`config.mk`:
```
export PLATFORM = asap7
export DESIGN_NAME = gfx_cmd_decode_engine
export DESIGN_NICKNAME = d
export VERILOG_FILES = /design/src/rtl/gfx_cmd_decode_engine.sv
export SDC_FILE = /design/constraint.sdc
export NUM_CORES = 1
export LEC_CHECK = 0
export CAP_MARGIN = 40
export CORE_UTILIZATION = 35
export CORNER = TC
export DETAILED_ROUTE_END_ITERATION = 8
export DONT_BUFFER_PORTS = 1
export HOLD_SLACK_MARGIN = 5.0
export PLACE_DENSITY = 0.5
export SLEW_MARGIN = 20
export SYNTH_ARGS = -nofsm -noshare
export SYNTH_HDL_FRONTEND = slang
export SYNTH_SLANG_ARGS = --single-unit
```
`constraint.sdc`:
```
# times in ps, capacitances in fF
create_clock -name clk -period 638 [get_ports clk]
set_input_delay 31.9 -clock clk [delete_from_list [all_inputs] [get_ports clk]]
set_output_delay 31.9 -clock clk [all_outputs]
set_load 0.5 [all_outputs]
```
`src/rtl/gfx_cmd_decode_engine.sv`:
```
// Byte-stream command decoder: parses FILL_RECT / FILL_PIXEL commands into a held valid/ready command.
// Optional screen clipping of origin/size is enabled by defining CMD_DECODE_CLIP_EN (adds port clip_drop).
module gfx_cmd_decode_engine #(
  parameter int COORD_BYTES = 2,
  parameter int COLOR_W     = 4,
  parameter int SCREEN_W    = 640,
  parameter int SCREEN_H    = 480,
  localparam int COORD_W    = 8 * COORD_BYTES
) (
  input  logic               clk,
  input  logic               rst_,
  output logic               cmd_fifo_rtr,
  input  logic               cmd_fifo_rts,
  input  logic [7:0]         cmd_fifo_data,
  output logic               cmd_valid,
  input  logic               cmd_ready,
  output logic               cmd_opcode,
  output logic [COORD_W-1:0] cmd_origx,
  output logic [COORD_W-1:0] cmd_origy,
  output logic [COORD_W-1:0] cmd_wid,
  output logic [COORD_W-1:0] cmd_hgt,
  output logic [COLOR_W-1:0] cmd_rval,
  output logic [COLOR_W-1:0] cmd_gval,
  output logic [COLOR_W-1:0] cmd_bval,
  output logic               addr_start_strobe,
  output logic               bad_opcode
`ifdef CMD_DECODE_CLIP_EN
  ,
  output logic               clip_drop
`endif
);

  typedef enum logic [1:0] {S_OPC, S_FIELD, S_HOLD} state_t;
  typedef enum logic [2:0] {F_ORIGX, F_ORIGY, F_WID, F_HGT, F_R, F_G, F_B} field_t;

  localparam logic [1:0] LAST_BYTE = 2'(COORD_BYTES - 1);

  state_t     state, state_nxt;
  field_t     field, field_nxt;
  logic [1:0] byte_cnt, byte_nxt;
  logic       xfc;
  logic       is_coord;
  logic       addr_nxt;
  logic       bad_nxt;
  logic       drop_nxt;
  logic       origin_oob;
  logic       drop_q;

  function automatic logic [COORD_W-1:0] shift_in(input logic [COORD_W-1:0] cur,
                                                  input logic [7:0] b);
    return COORD_W'({cur, b});
  endfunction

  assign cmd_fifo_rtr = (state != S_HOLD);
  assign cmd_valid    = (state == S_HOLD);
  assign xfc          = cmd_fifo_rtr & cmd_fifo_rts;
  assign is_coord     = (field == F_ORIGX) || (field == F_ORIGY) ||
                        (field == F_WID)   || (field == F_HGT);

`ifdef CMD_DECODE_CLIP_EN
  localparam logic [COORD_W:0] SW_EXT = (COORD_W+1)'(SCREEN_W);
  localparam logic [COORD_W:0] SH_EXT = (COORD_W+1)'(SCREEN_H);

  logic [COORD_W:0]   room_x, room_y;
  logic [COORD_W-1:0] wid_clip, hgt_clip;

  // Origin bounds use the incoming last origy byte so the drop decision lands with the strobe.
  always_comb begin
    origin_oob = ({1'b0, cmd_origx} >= SW_EXT) ||
                 ({1'b0, shift_in(cmd_origy, cmd_fifo_data)} >= SH_EXT);
    room_x     = SW_EXT - {1'b0, cmd_origx};
    room_y     = SH_EXT - {1'b0, cmd_origy};
    wid_clip   = ({1'b0, cmd_wid} > room_x) ? COORD_W'(room_x) : cmd_wid;
    hgt_clip   = ({1'b0, cmd_hgt} > room_y) ? COORD_W'(room_y) : cmd_hgt;
  end
`else
  assign origin_oob = 1'b0;
`endif

  always_ff @(posedge clk or negedge rst_) begin
    if (!rst_) begin
      state    <= S_OPC;
      field    <= F_ORIGX;
      byte_cnt <= 2'd0;
    end else begin
      state    <= state_nxt;
      field    <= field_nxt;
      byte_cnt <= byte_nxt;
    end
  end

  always_comb begin
    state_nxt = state;
    field_nxt = field;
    byte_nxt  = byte_cnt;
    addr_nxt  = 1'b0;
    bad_nxt   = 1'b0;
    drop_nxt  = 1'b0;
    case (state)
      S_OPC: begin
        if (xfc) begin
          if (cmd_fifo_data == 8'h01 || cmd_fifo_data == 8'h02) begin
            state_nxt = S_FIELD;
            field_nxt = F_ORIGX;
            byte_nxt  = 2'd0;
          end else begin
            bad_nxt = 1'b1;
          end
        end
      end
      S_FIELD: begin
        if (xfc) begin
          if (is_coord && byte_cnt != LAST_BYTE) begin
            byte_nxt = byte_cnt + 2'd1;
          end else begin
            byte_nxt = 2'd0;
            case (field)
              F_ORIGX: field_nxt = F_ORIGY;
              F_ORIGY: begin
                addr_nxt  = ~origin_oob;
                field_nxt = cmd_opcode ? F_R : F_WID;
              end
              F_WID:   field_nxt = F_HGT;
              F_HGT:   field_nxt = F_R;
              F_R:     field_nxt = F_G;
              F_G:     field_nxt = F_B;
              F_B: begin
                field_nxt = F_ORIGX;
                state_nxt = drop_q ? S_OPC : S_HOLD;
                drop_nxt  = drop_q;
              end
              default: field_nxt = F_ORIGX;
            endcase
          end
        end
      end
      S_HOLD: begin
        if (cmd_ready) state_nxt = S_OPC;
      end
      default: state_nxt = S_OPC;
    endcase
  end

  // Field registers update only on their own byte transfer; frozen while holding.
  always_ff @(posedge clk or negedge rst_) begin
    if (!rst_) begin
      cmd_opcode        <= 1'b0;
      cmd_origx         <= '0;
      cmd_origy         <= '0;
      cmd_wid           <= '0;
      cmd_hgt           <= '0;
      cmd_rval          <= '0;
      cmd_gval          <= '0;
      cmd_bval          <= '0;
      addr_start_strobe <= 1'b0;
      bad_opcode        <= 1'b0;
      drop_q            <= 1'b0;
    end else begin
      addr_start_strobe <= addr_nxt;
      bad_opcode        <= bad_nxt;
      if (xfc && state == S_OPC && !bad_nxt) begin
        cmd_opcode <= (cmd_fifo_data == 8'h02);
        drop_q     <= 1'b0;
        if (cmd_fifo_data == 8'h02) begin
          cmd_wid <= COORD_W'(1);
          cmd_hgt <= COORD_W'(1);
        end
      end
      if (xfc && state == S_FIELD) begin
        case (field)
          F_ORIGX: cmd_origx <= shift_in(cmd_origx, cmd_fifo_data);
          F_ORIGY: begin
            cmd_origy <= shift_in(cmd_origy, cmd_fifo_data);
            if (byte_cnt == LAST_BYTE) drop_q <= origin_oob;
          end
          F_WID:   cmd_wid <= shift_in(cmd_wid, cmd_fifo_data);
          F_HGT:   cmd_hgt <= shift_in(cmd_hgt, cmd_fifo_data);
          F_R: begin
            cmd_rval <= cmd_fifo_data[COLOR_W-1:0];
`ifdef CMD_DECODE_CLIP_EN
            cmd_wid  <= wid_clip;
            cmd_hgt  <= hgt_clip;
`endif
          end
          F_G:     cmd_gval <= cmd_fifo_data[COLOR_W-1:0];
          F_B:     cmd_bval <= cmd_fifo_data[COLOR_W-1:0];
          default: ;
        endcase
      end
    end
  end

`ifdef CMD_DECODE_CLIP_EN
  always_ff @(posedge clk or negedge rst_) begin
    if (!rst_) clip_drop <= 1'b0;
    else       clip_drop <= drop_nxt;
  end
`endif

endmodule

```
==> flow_metrics.env, run 1 <==
export IMPL_antenna_cells=0
export IMPL_layout_common_cells="INVx1 (91), DFFASRHQNx1 (87), TIEHIx1 (87)"
export IMPL_cts_tree="built"
export IMPL_clk_pin_slew_ps=25
export IMPL_grt_max_degree=81
export IMPL_drtPass1Iterations=2
export IMPL_synthFlopType="DFFASRHQNx1"
export IMPL_viasPerCell=6.40
export IMPL_final_seq_area_sq_um=33.0
export IMPL_io_pins=93
export IMPL_num_rows=47
export IMPL_multi_input_area_sq_um=18.8
export IMPL_ys_top_cells_by_area="DFFASRHQNx1 (57%), INVx1 (6.9%), OA21x2 (5.1%)"
export IMPL_critPathRequiredTime_ps=699
export IMPL_grt_pass1_wl_um=1930
export IMPL_die_area_sq_um=220
export IMPL_fin_setup_tns_ps=0
export IMPL_core_sq_um=162
export IMPL_ys_types=33
export IMPL_skew_ps=3.51
export IMPL_finalMaxSlewViolations=0
export IMPL_finalCritPeriodShare_pct=59.8
export IMPL_regToRegEndpoint="cmd_hgt[5]$_DFF_PN0_"
export IMPL_rsz0062_at_grt="no"
export IMPL_die_w_um=14.8
export IMPL_grt_use_total_pct=7.13
export IMPL_ys_seq_area_share_pct=57.3
export IMPL_ant_nets=0
export IMPL_grt_pass1_vias=3297
export IMPL_synth_top_cell_area_share_pct=57.3
export IMPL_cts_sinks=87
export IMPL_area_delta_synth_final_pct=16.3
export IMPL_avgSynthCellArea_sq_um=0.152
export IMPL_synthesis_instances=378
export IMPL_r2r_slack_ps=257
export IMPL_drcViolationCount=0
export IMPL_dp_hpwl_um=798
export IMPL_insertion_delay_ps=65
export IMPL_layout_drive_gt1_share_pct=26.8
export IMPL_num_nets_final=503
export IMPL_start_kind="flop"
export IMPL_synthArstFlopShare_pct=100
export IMPL_cts_setup_buffers=0
export IMPL_cts_htree_levels=3
export IMPL_hold_path_end="cmd_origy[3]$_DFFE_PN0P_"
export IMPL_p_per_area_nw_per_um2=9320
export IMPL_fillers=851
export IMPL_r2r_start="state[0]$_DFFE_PN0P_"
export IMPL_clock_path_buffers=2
export IMPL_cp_arrival_ps=443
export IMPL_syn_area_sq_um=57.5
export IMPL_slew_headroom_pct=35.3
export IMPL_ys_ff_latch=87
export IMPL_hold_depth=2
export IMPL_avgRoutedWirePerCell_um=2.17
export IMPL_fmax_ghz=2.62
export IMPL_synth_area_leader_cell="DFFASRHQNx1"
export IMPL_vdd_ir_drop_max_uv=1700
export IMPL_drtIter0Drc=114
export IMPL_yosysWarnings=1
export IMPL_outcome="finished clean"
export IMPL_power_leakage_nw=38.9
export IMPL_routed_wirelength_um=1280
export IMPL_start_util_pct=35.6
export IMPL_tightest_slew_ps=207
export IMPL_drv_cap=0
export IMPL_finalSetupViolCount=0
export IMPL_cts_root_buffer="BUFx4"
export IMPL_die_height_um=14.8
export IMPL_portBuffers=0
export IMPL_min_period_ps=381
export IMPL_vias=3777
export IMPL_gp_congestion=0.537
export IMPL_critPathMaxFanout=17
export IMPL_cts_buffers=9
export IMPL_hold_start="cmd_fifo_rts"
export IMPL_stdcell_area_sq_um=66.9
export IMPL_dpl_cell_area_sq_um=62.3
export IMPL_crit_type="reg2reg"
export IMPL_hp_class="in2reg"
export IMPL_reg2reg_depth=6
export IMPL_hold_viol=0
export IMPL_final_common_cell="INVx1"
export IMPL_grt_overflow=0
export IMPL_critPathCaptureType="flop"
-- metal layers --
metal  wire length, um  GRT usage, %  vias up
M1                   -             -     1338
M2                 464          15.0     2142
M3                 635          14.2      216
M4                 111          2.93       81
M5                  72          2.92        0
M6                   0             0        0
M7                   0             0        -
-- how the worst max path moves through the flow --
stage                                 to  slack, ps                 start
global route        cmd_hgt[5]$_DFF_PN0_        243  state[0]$_DFFE_PN0P_
CTS                 cmd_hgt[5]$_DFF_PN0_        259  state[0]$_DFFE_PN0P_
detailed placement  cmd_wid[7]$_DFF_PN0_        277  state[0]$_DFFE_PN0P_
floorplan           cmd_wid[0]$_DFF_PN0_        378  field[1]$_DFFE_PN0P_
finish              cmd_hgt[5]$_DFF_PN0_        257  state[0]$_DFFE_PN0P_
global placement    cmd_wid[5]$_DFF_PN0_        284  state[0]$_DFFE_PN0P_
-- worst max-delay path, stage by stage, from the launching register on --
cell,delay (ps)
DFFASRHQNx1,99
INVx1,32
AND2x2,39
AND4x1,86
NOR2x2,55
AO22x2,42
BUFx2,19
-- flip-flops by register name (all words and copies together), names as in the netlist --
register	flops
cmd_bval	4
state	2
field	3
cmd_wid	16
cmd_origx	16
cmd_rval	4
bad_opcode	1
addr_start_strobe	1
cmd_hgt	16
cmd_origy	16
cmd_opcode	1
cmd_gval	4
drop_q	1
byte_cnt	2
-- report_power, final --
group | switching (mW) | internal, mW | total [mW] | leakage, nW
Sequential | 0.0410 | 0.250 | 0.291 | 14.8
Clock | 0.0539 | 0.0467 | 0.101 | 2.15
Combinational | 0.113 | 0.119 | 0.232 | 21.9
-- kinds of logic after synthesis --
kind of cell,synth area share [%]
flops,57.3
xor+xnor,0.279
other cells,0.0760
simple gates,14.6
compound gates,17.7
buf+inv,10.0
-- final cells by class --
type | instances | share of cell area, %
clock buffers | 14 | 2.42
flip-flops and latches | 87 | 49.3
inverters | 91 | 5.95
multi-input cells | 178 | 28.0
well taps | 94 | 4.09
repair buffers | 37 | 4.33
tie cells | 87 | 5.69
clock inverters | 2 | 0.218
-- synth_stat cells (2+ instances only) --
cell type,instances
INVx1,91
DFFASRHQNx1,87
NAND2x1,31
OA21x2,29
AND2x2,23
AO21x1,20
AO22x2,18
BUFx2,14
AO22x1,12
NOR2x1,5
OR3x1,5
AND3x1,4
AND5x1,4
BUFx3,4
OR4x1,4
AND4x1,3
NOR2x2,3
OR5x1,3
AOI22x1,2
BUFx6f,2
OA211x2,2
-- metrics by stage --
stage	hold WS [ps]	total power [mW]	setup WS [ps]	cells	util (%)
after detailed placement	12.1	0.513	277	537	38.5
after global routing	6.30	0.650	243	590	41.4
after CTS	5.56	0.630	259	589	41.3
after global placement	12.5	0.512	284	537	38.5
final	10.5	0.624	257	590	41.4
after floorplan	10.7	0.493	378	464	-
-- timing repair --
item	CTS	global route
endpoints found under the setup margin	0	0
hold buffers	36	1
endpoints found under the hold margin	134	1
Note: power is estimated with default switching activity, not from simulation.
==> inputs of run 2 (changes only) <==
PLACE_DENSITY = 0.52   (was 0.5)
clock period = 331 ps   (was 638 ps; I/O delays follow)
==> run 2 against run 1 <==
Net effect:
- cell count up 2.9%
- sequential power up 90%
- hold slack worse by 4.9 ps
- utilization up 0.87 points
- sequential share of layout area down 1.0 points
- non-clock buffer count up 18
==> flow_metrics.env, run 2 (same netlist as run 1, synthesis figures left out) <==
export IMPL_slowest_delay_ps=87
export IMPL_place_ws_ps=47.2
export IMPL_cts_buffers=9
export IMPL_dpl_cell_area_sq_um=62.9
export IMPL_crit_path_cell_trace="INVx1 > AND2x2 > AND4x1 > BUFx3 > AO22x2 > BUFx2"
export IMPL_gp_congestion=0.547
export IMPL_rsz0062_at_grt="no"
export IMPL_grt_pass1_wl_um=1940
export IMPL_hold_slack_ps=5.64
export IMPL_drtIter0Drc=129
export IMPL_ant_nets=0
export IMPL_p_per_area_nw_per_um2=17700
export IMPL_cts_root_buffer="BUFx4"
export IMPL_drtPass1Iterations=3
export IMPL_core_sq_um=162
export IMPL_io_pins=93
export IMPL_final_common_cell="INVx1"
export IMPL_min_period_ps=302
export IMPL_hold_viol=0
export IMPL_start_kind="flop"
export IMPL_cp_buffers_inverters=3
export IMPL_finalCritPeriodShare_pct=91.3
export IMPL_fin_setup_tns_ps=0
export IMPL_die_area_sq_um=220
export IMPL_skew_ps=4.54
export IMPL_outcome="finished clean"
export IMPL_cp_arrival_ps=351
export IMPL_cts_setup_buffers=0
export IMPL_dp_hpwl_um=820
export IMPL_layout_common_cells="INVx1 (91), DFFASRHQNx1 (87), TIEHIx1 (87)"
export IMPL_finalSetupViolCount=0
export IMPL_finalMaxSlewViolations=0
export IMPL_num_nets_final=521
export IMPL_post_route_util_pct=42.3
export IMPL_tightest_slew_ps=177
export IMPL_critPathRequiredTime_ps=380
export IMPL_portBuffers=0
export IMPL_slew_headroom_pct=44.8
export IMPL_drv_cap=0
export IMPL_power_leakage_nw=40.9
export IMPL_area_delta_synth_final_pct=18.8
export IMPL_num_rows=47
export IMPL_vdd_ir_drop_max_uv=3100
export IMPL_cts_hold_buffers_added=44
export IMPL_grt_use_total_pct=7.09
export IMPL_crit_type="reg2reg"
export IMPL_grt_pass1_vias=3454
export IMPL_clock_path_buffers=2
export IMPL_layout_drive_gt1_share_pct=29.2
export IMPL_cts_sinks=87
export IMPL_stdcell_area_sq_um=68.4
export IMPL_die_w_um=14.8
export IMPL_viasPerCell=6.22
export IMPL_critPathSlowestCell="DFFASRHQNx1"
export IMPL_grt_max_degree=88
export IMPL_insertion_delay_ps=65
export IMPL_cts_htree_levels=3
export IMPL_drcViolationCount=0
export IMPL_setup_slack_ps=28.7
export IMPL_grt_overflow=0
export IMPL_antenna_cells=0
export IMPL_critPathCaptureType="flop"
export IMPL_crit_family="flip-flops"
export IMPL_hp_class="in2async"
export IMPL_critPathMaxFanout=16
export IMPL_cts_tree="built"
export IMPL_start_util_pct=35.6
export IMPL_fmax_ghz=3.31
export IMPL_avgRoutedWirePerCell_um=2.09
export IMPL_clk_pin_slew_ps=27
export IMPL_die_height_um=14.8
export IMPL_vias=3776
export IMPL_routed_wirelength_um=1270
run 2: cell count changes in the layout (fill, tap and decap cells not counted), sizes merged:
cell  delta
BUF     +17
run 2: stage by stage:
step                power (mW)  instances
floorplan                0.950        464
global placement         0.997        544
detailed placement        1.00        544
CTS                       1.22        603
global route              1.26        607
finish                    1.21        607
run 2: worst register-to-register path, stage by stage, from the launching register on:
cell and delay [ps]:
DFFASRHQNx1 87, INVx1 27, AND2x2 38, AND4x1 47, BUFx3 38, AO22x2 34, BUFx2 17
run 2: area by class of cell:
class | count | area [sq um]
fillers | 818 | 93.4
flip-flops and latches | 87 | 33.0
multi-input cells | 178 | 18.8
repair buffers | 55 | 4.37
inverters | 91 | 3.98
tie cells | 87 | 3.81
well taps | 94 | 2.74
clock buffers | 13 | 1.55
clock inverters | 2 | 0.160
run 2: report_power, final:
| group | internal [mW] | leakage [nW] | switching (mW) |
|---|---|---|---|
| sequential | 0.482 | 14.8 | 0.0692 |
| clock | 0.0873 | 2.11 | 0.103 |
| combinational | 0.239 | 23.9 | 0.231 |
| total | 0.809 | 40.9 | 0.403 |
run 2: metal layers:
layer / up-vias / wire [um] / GRT usage [%] / share of wire (%)
M7: - / 0 / 0 / 0
M6: 0 / 0 / 0 / 0
M5: 0 / 75 / 3.36 / 5.9
M4: 75 / 95 / 2.50 / 7.5
M3: 207 / 620 / 14.0 / 49
M2: 2121 / 478 / 15.0 / 38
M1: 1373 / - / - / -
run 2: final timing paths:
path	to	slack [ps]	start	cells past startpoint
min in group clk	cmd_hgt[3]$_DFF_PN0_	9	cmd_fifo_data[3]	4
worst min-delay path	cmd_hgt[14]$_DFF_PN0_	6	rst_	4
worst max-delay path	cmd_hgt[4]$_DFF_PN0_	29	state[0]$_DFFE_PN0P_	6
max in group asynchronous	state[1]$_DFFE_PN0P_	263	rst_	4
worst max register to register	cmd_hgt[4]$_DFF_PN0_	29	state[0]$_DFFE_PN0P_	6
worst min register to register	cmd_hgt[0]$_DFF_PN0_	60	cmd_hgt[0]$_DFF_PN0_	1
==> inputs of run 3 (changes only) <==
CTS_BUF_LIST = BUFx2_ASAP7_75t_R   (was not set)
==> run 3 against run 2 <==
Net effect:
- sequential power about the same
- die area is the same
- routed wire length shrank 0.87%
- fmax shrank 0.44%
- power down 3.7%
- sequential share of layout area increased by 0.093 points
- clock power decreased by 26%
==> flow_metrics.env, run 3 (same netlist as run 1, synthesis figures left out) <==
export IMPL_drv_cap=0
export IMPL_cts_buffers=9
export IMPL_skew_ps=8.07
export IMPL_drtIter0Drc=121
export IMPL_final_seq_area_sq_um=33.0
export IMPL_cts_tree="built"
export IMPL_critPathMaxFanout=18
export IMPL_vias=3838
export IMPL_fmax_ghz=3.29
export IMPL_layout_drive_gt1_share_pct=30.2
export IMPL_top_layer="M5"
export IMPL_wl_m2_um=483
export IMPL_grt_pass1_vias=3490
export IMPL_critPathSlowestCell="DFFASRHQNx1"
export IMPL_drtPass1Iterations=3
export IMPL_portBuffers=0
export IMPL_crit_type="reg2reg"
export IMPL_grt_use_total_pct=7.04
export IMPL_grt_pass1_wl_um=1940
export IMPL_final_common_cell="INVx1"
export IMPL_start_kind="flop"
export IMPL_crit_path_cell_trace="NAND2x2 > OR5x1 > BUFx6f > AND2x2 > AO21x1 > BUFx2"
export IMPL_insertion_delay_ps=69
export IMPL_fillers=838
export IMPL_p_per_area_nw_per_um2=17100
export IMPL_viasPerCell=6.25
export IMPL_die_area_sq_um=220
export IMPL_critPathRequiredTime_ps=398
export IMPL_vdd_ir_drop_max_uv=2870
export IMPL_num_rows=47
export IMPL_clock_path_buffers=2
export IMPL_rsz0062_at_grt="no"
export IMPL_cts_root_buffer="BUFx2"
export IMPL_io_pins=93
export IMPL_layout_common_cells="INVx1 (91), DFFASRHQNx1 (87), TIEHIx1 (87)"
export IMPL_slowest_delay_ps=83
export IMPL_dr_wl_m4_um=93
export IMPL_fin_setup_tns_ps=0
export IMPL_cp_arrival_ps=370
export IMPL_num_nets_final=528
export IMPL_cts_sinks=87
export IMPL_multi_input_area_sq_um=18.8
export IMPL_area_delta_synth_final_pct=18.5
export IMPL_dr_wl_m3_um=606
export IMPL_dp_hpwl_um=820
export IMPL_power_leakage_nw=40.3
export IMPL_cts_setup_buffers=0
export IMPL_slew_headroom_pct=44.3
export IMPL_post_route_util_pct=42.2
export IMPL_grt_max_degree=88
export IMPL_die_height_um=14.8
export IMPL_grt_overflow=0
export IMPL_finalMaxSlewViolations=0
export IMPL_clk_pin_slew_ps=37
export IMPL_core_sq_um=162
export IMPL_p_total_mw=1.17
export IMPL_hold_viol=0
export IMPL_cts_htree_levels=3
export IMPL_routed_wirelength_um=1260
export IMPL_critPathCaptureType="flop"
export IMPL_gp_congestion=0.547
export IMPL_hp_class="in2reg"
export IMPL_finalCritPeriodShare_pct=91.7
export IMPL_tightest_slew_ps=178
export IMPL_antenna_cells=0
export IMPL_drcViolationCount=0
export IMPL_die_w_um=14.8
export IMPL_ant_nets=0
export IMPL_avgRoutedWirePerCell_um=2.05
export IMPL_finalSetupViolCount=0
export IMPL_min_period_ps=304
export IMPL_outcome="finished clean"
export IMPL_start_util_pct=35.6
run 3: changes by cell type in the layout (fill, tap and decap cells not counted), sizes merged:
cell,previous run,this run
INV,93,96
BUF,68,72
run 3: area by class of cell:
class	instances	share of cell area, %
clock inverter	5	0.492
tap	94	4.02
sequential	87	48.3
clock buffer	10	1.07
timing repair buffer	62	7.16
multi-input combinational	178	27.5
tie	87	5.58
inverter	91	5.83
run 3: critical path, delay by kind of cell, from the launching register on:
kind / cells / cell delay [ps]
compound gates: 1 / 21
buf+inv: 2 / 59
simple gates: 3 / 134
flops: 1 / 83
run 3: layer usage:
layer	track usage, %	vias up
M7	0	-
M6	0	0
M5	3.32	0
M4	2.52	74
M3	13.7	198
M2	15.2	2179
M1	-	1387
run 3: stage by stage:
stage / area [sq um] / instances / hold WS [ps] / setup slack [ps]
detailed placement: 62.9 / 544 / -3.13 / 47.2
global route: 68.2 / 614 / 5.42 / 17.6
global placement: 62.9 / 544 / -2.72 / 54.3
finish: 68.2 / 614 / 12.9 / 27.4
CTS: 67.9 / 610 / 5.02 / 29.2
floorplan: 61.3 / 464 / -4.61 / 71.3
run 3: power by group:
| group | leakage [nW] | switching [mW] | total (mW) | internal (mW) |
|---|---|---|---|---|
| Combinational | 24.4 | 0.233 | 0.478 | 0.245 |
| Clock | 1.01 | 0.105 | 0.140 | 0.0354 |
| Sequential | 14.8 | 0.0693 | 0.550 | 0.480 |
| Total | 40.3 | 0.407 | 1.17 | 0.761 |
run 3: final timing paths:
path	from	to	slack (ps)	cells after the start
setup / recovery	state[1]$_DFFE_PN0P_	cmd_origy[6]$_DFFE_PN0P_	27	6
hold / removal	cmd_fifo_rts	bad_opcode$_DFF_PN0_	13	4
setup reg to reg	state[1]$_DFFE_PN0P_	cmd_origy[6]$_DFFE_PN0P_	27	6
hold reg to reg	cmd_hgt[0]$_DFF_PN0_	cmd_hgt[0]$_DFF_PN0_	59	1
max in group asynchronous	rst_	state[1]$_DFFE_PN0P_	249	5
min in group asynchronous	rst_	cmd_hgt[14]$_DFF_PN0_	14	5
run 3: what timing repair did:
item	CTS	global route
hold buffers	51	4
endpoints found under the setup margin	0	0
endpoints found under the hold margin	157	17
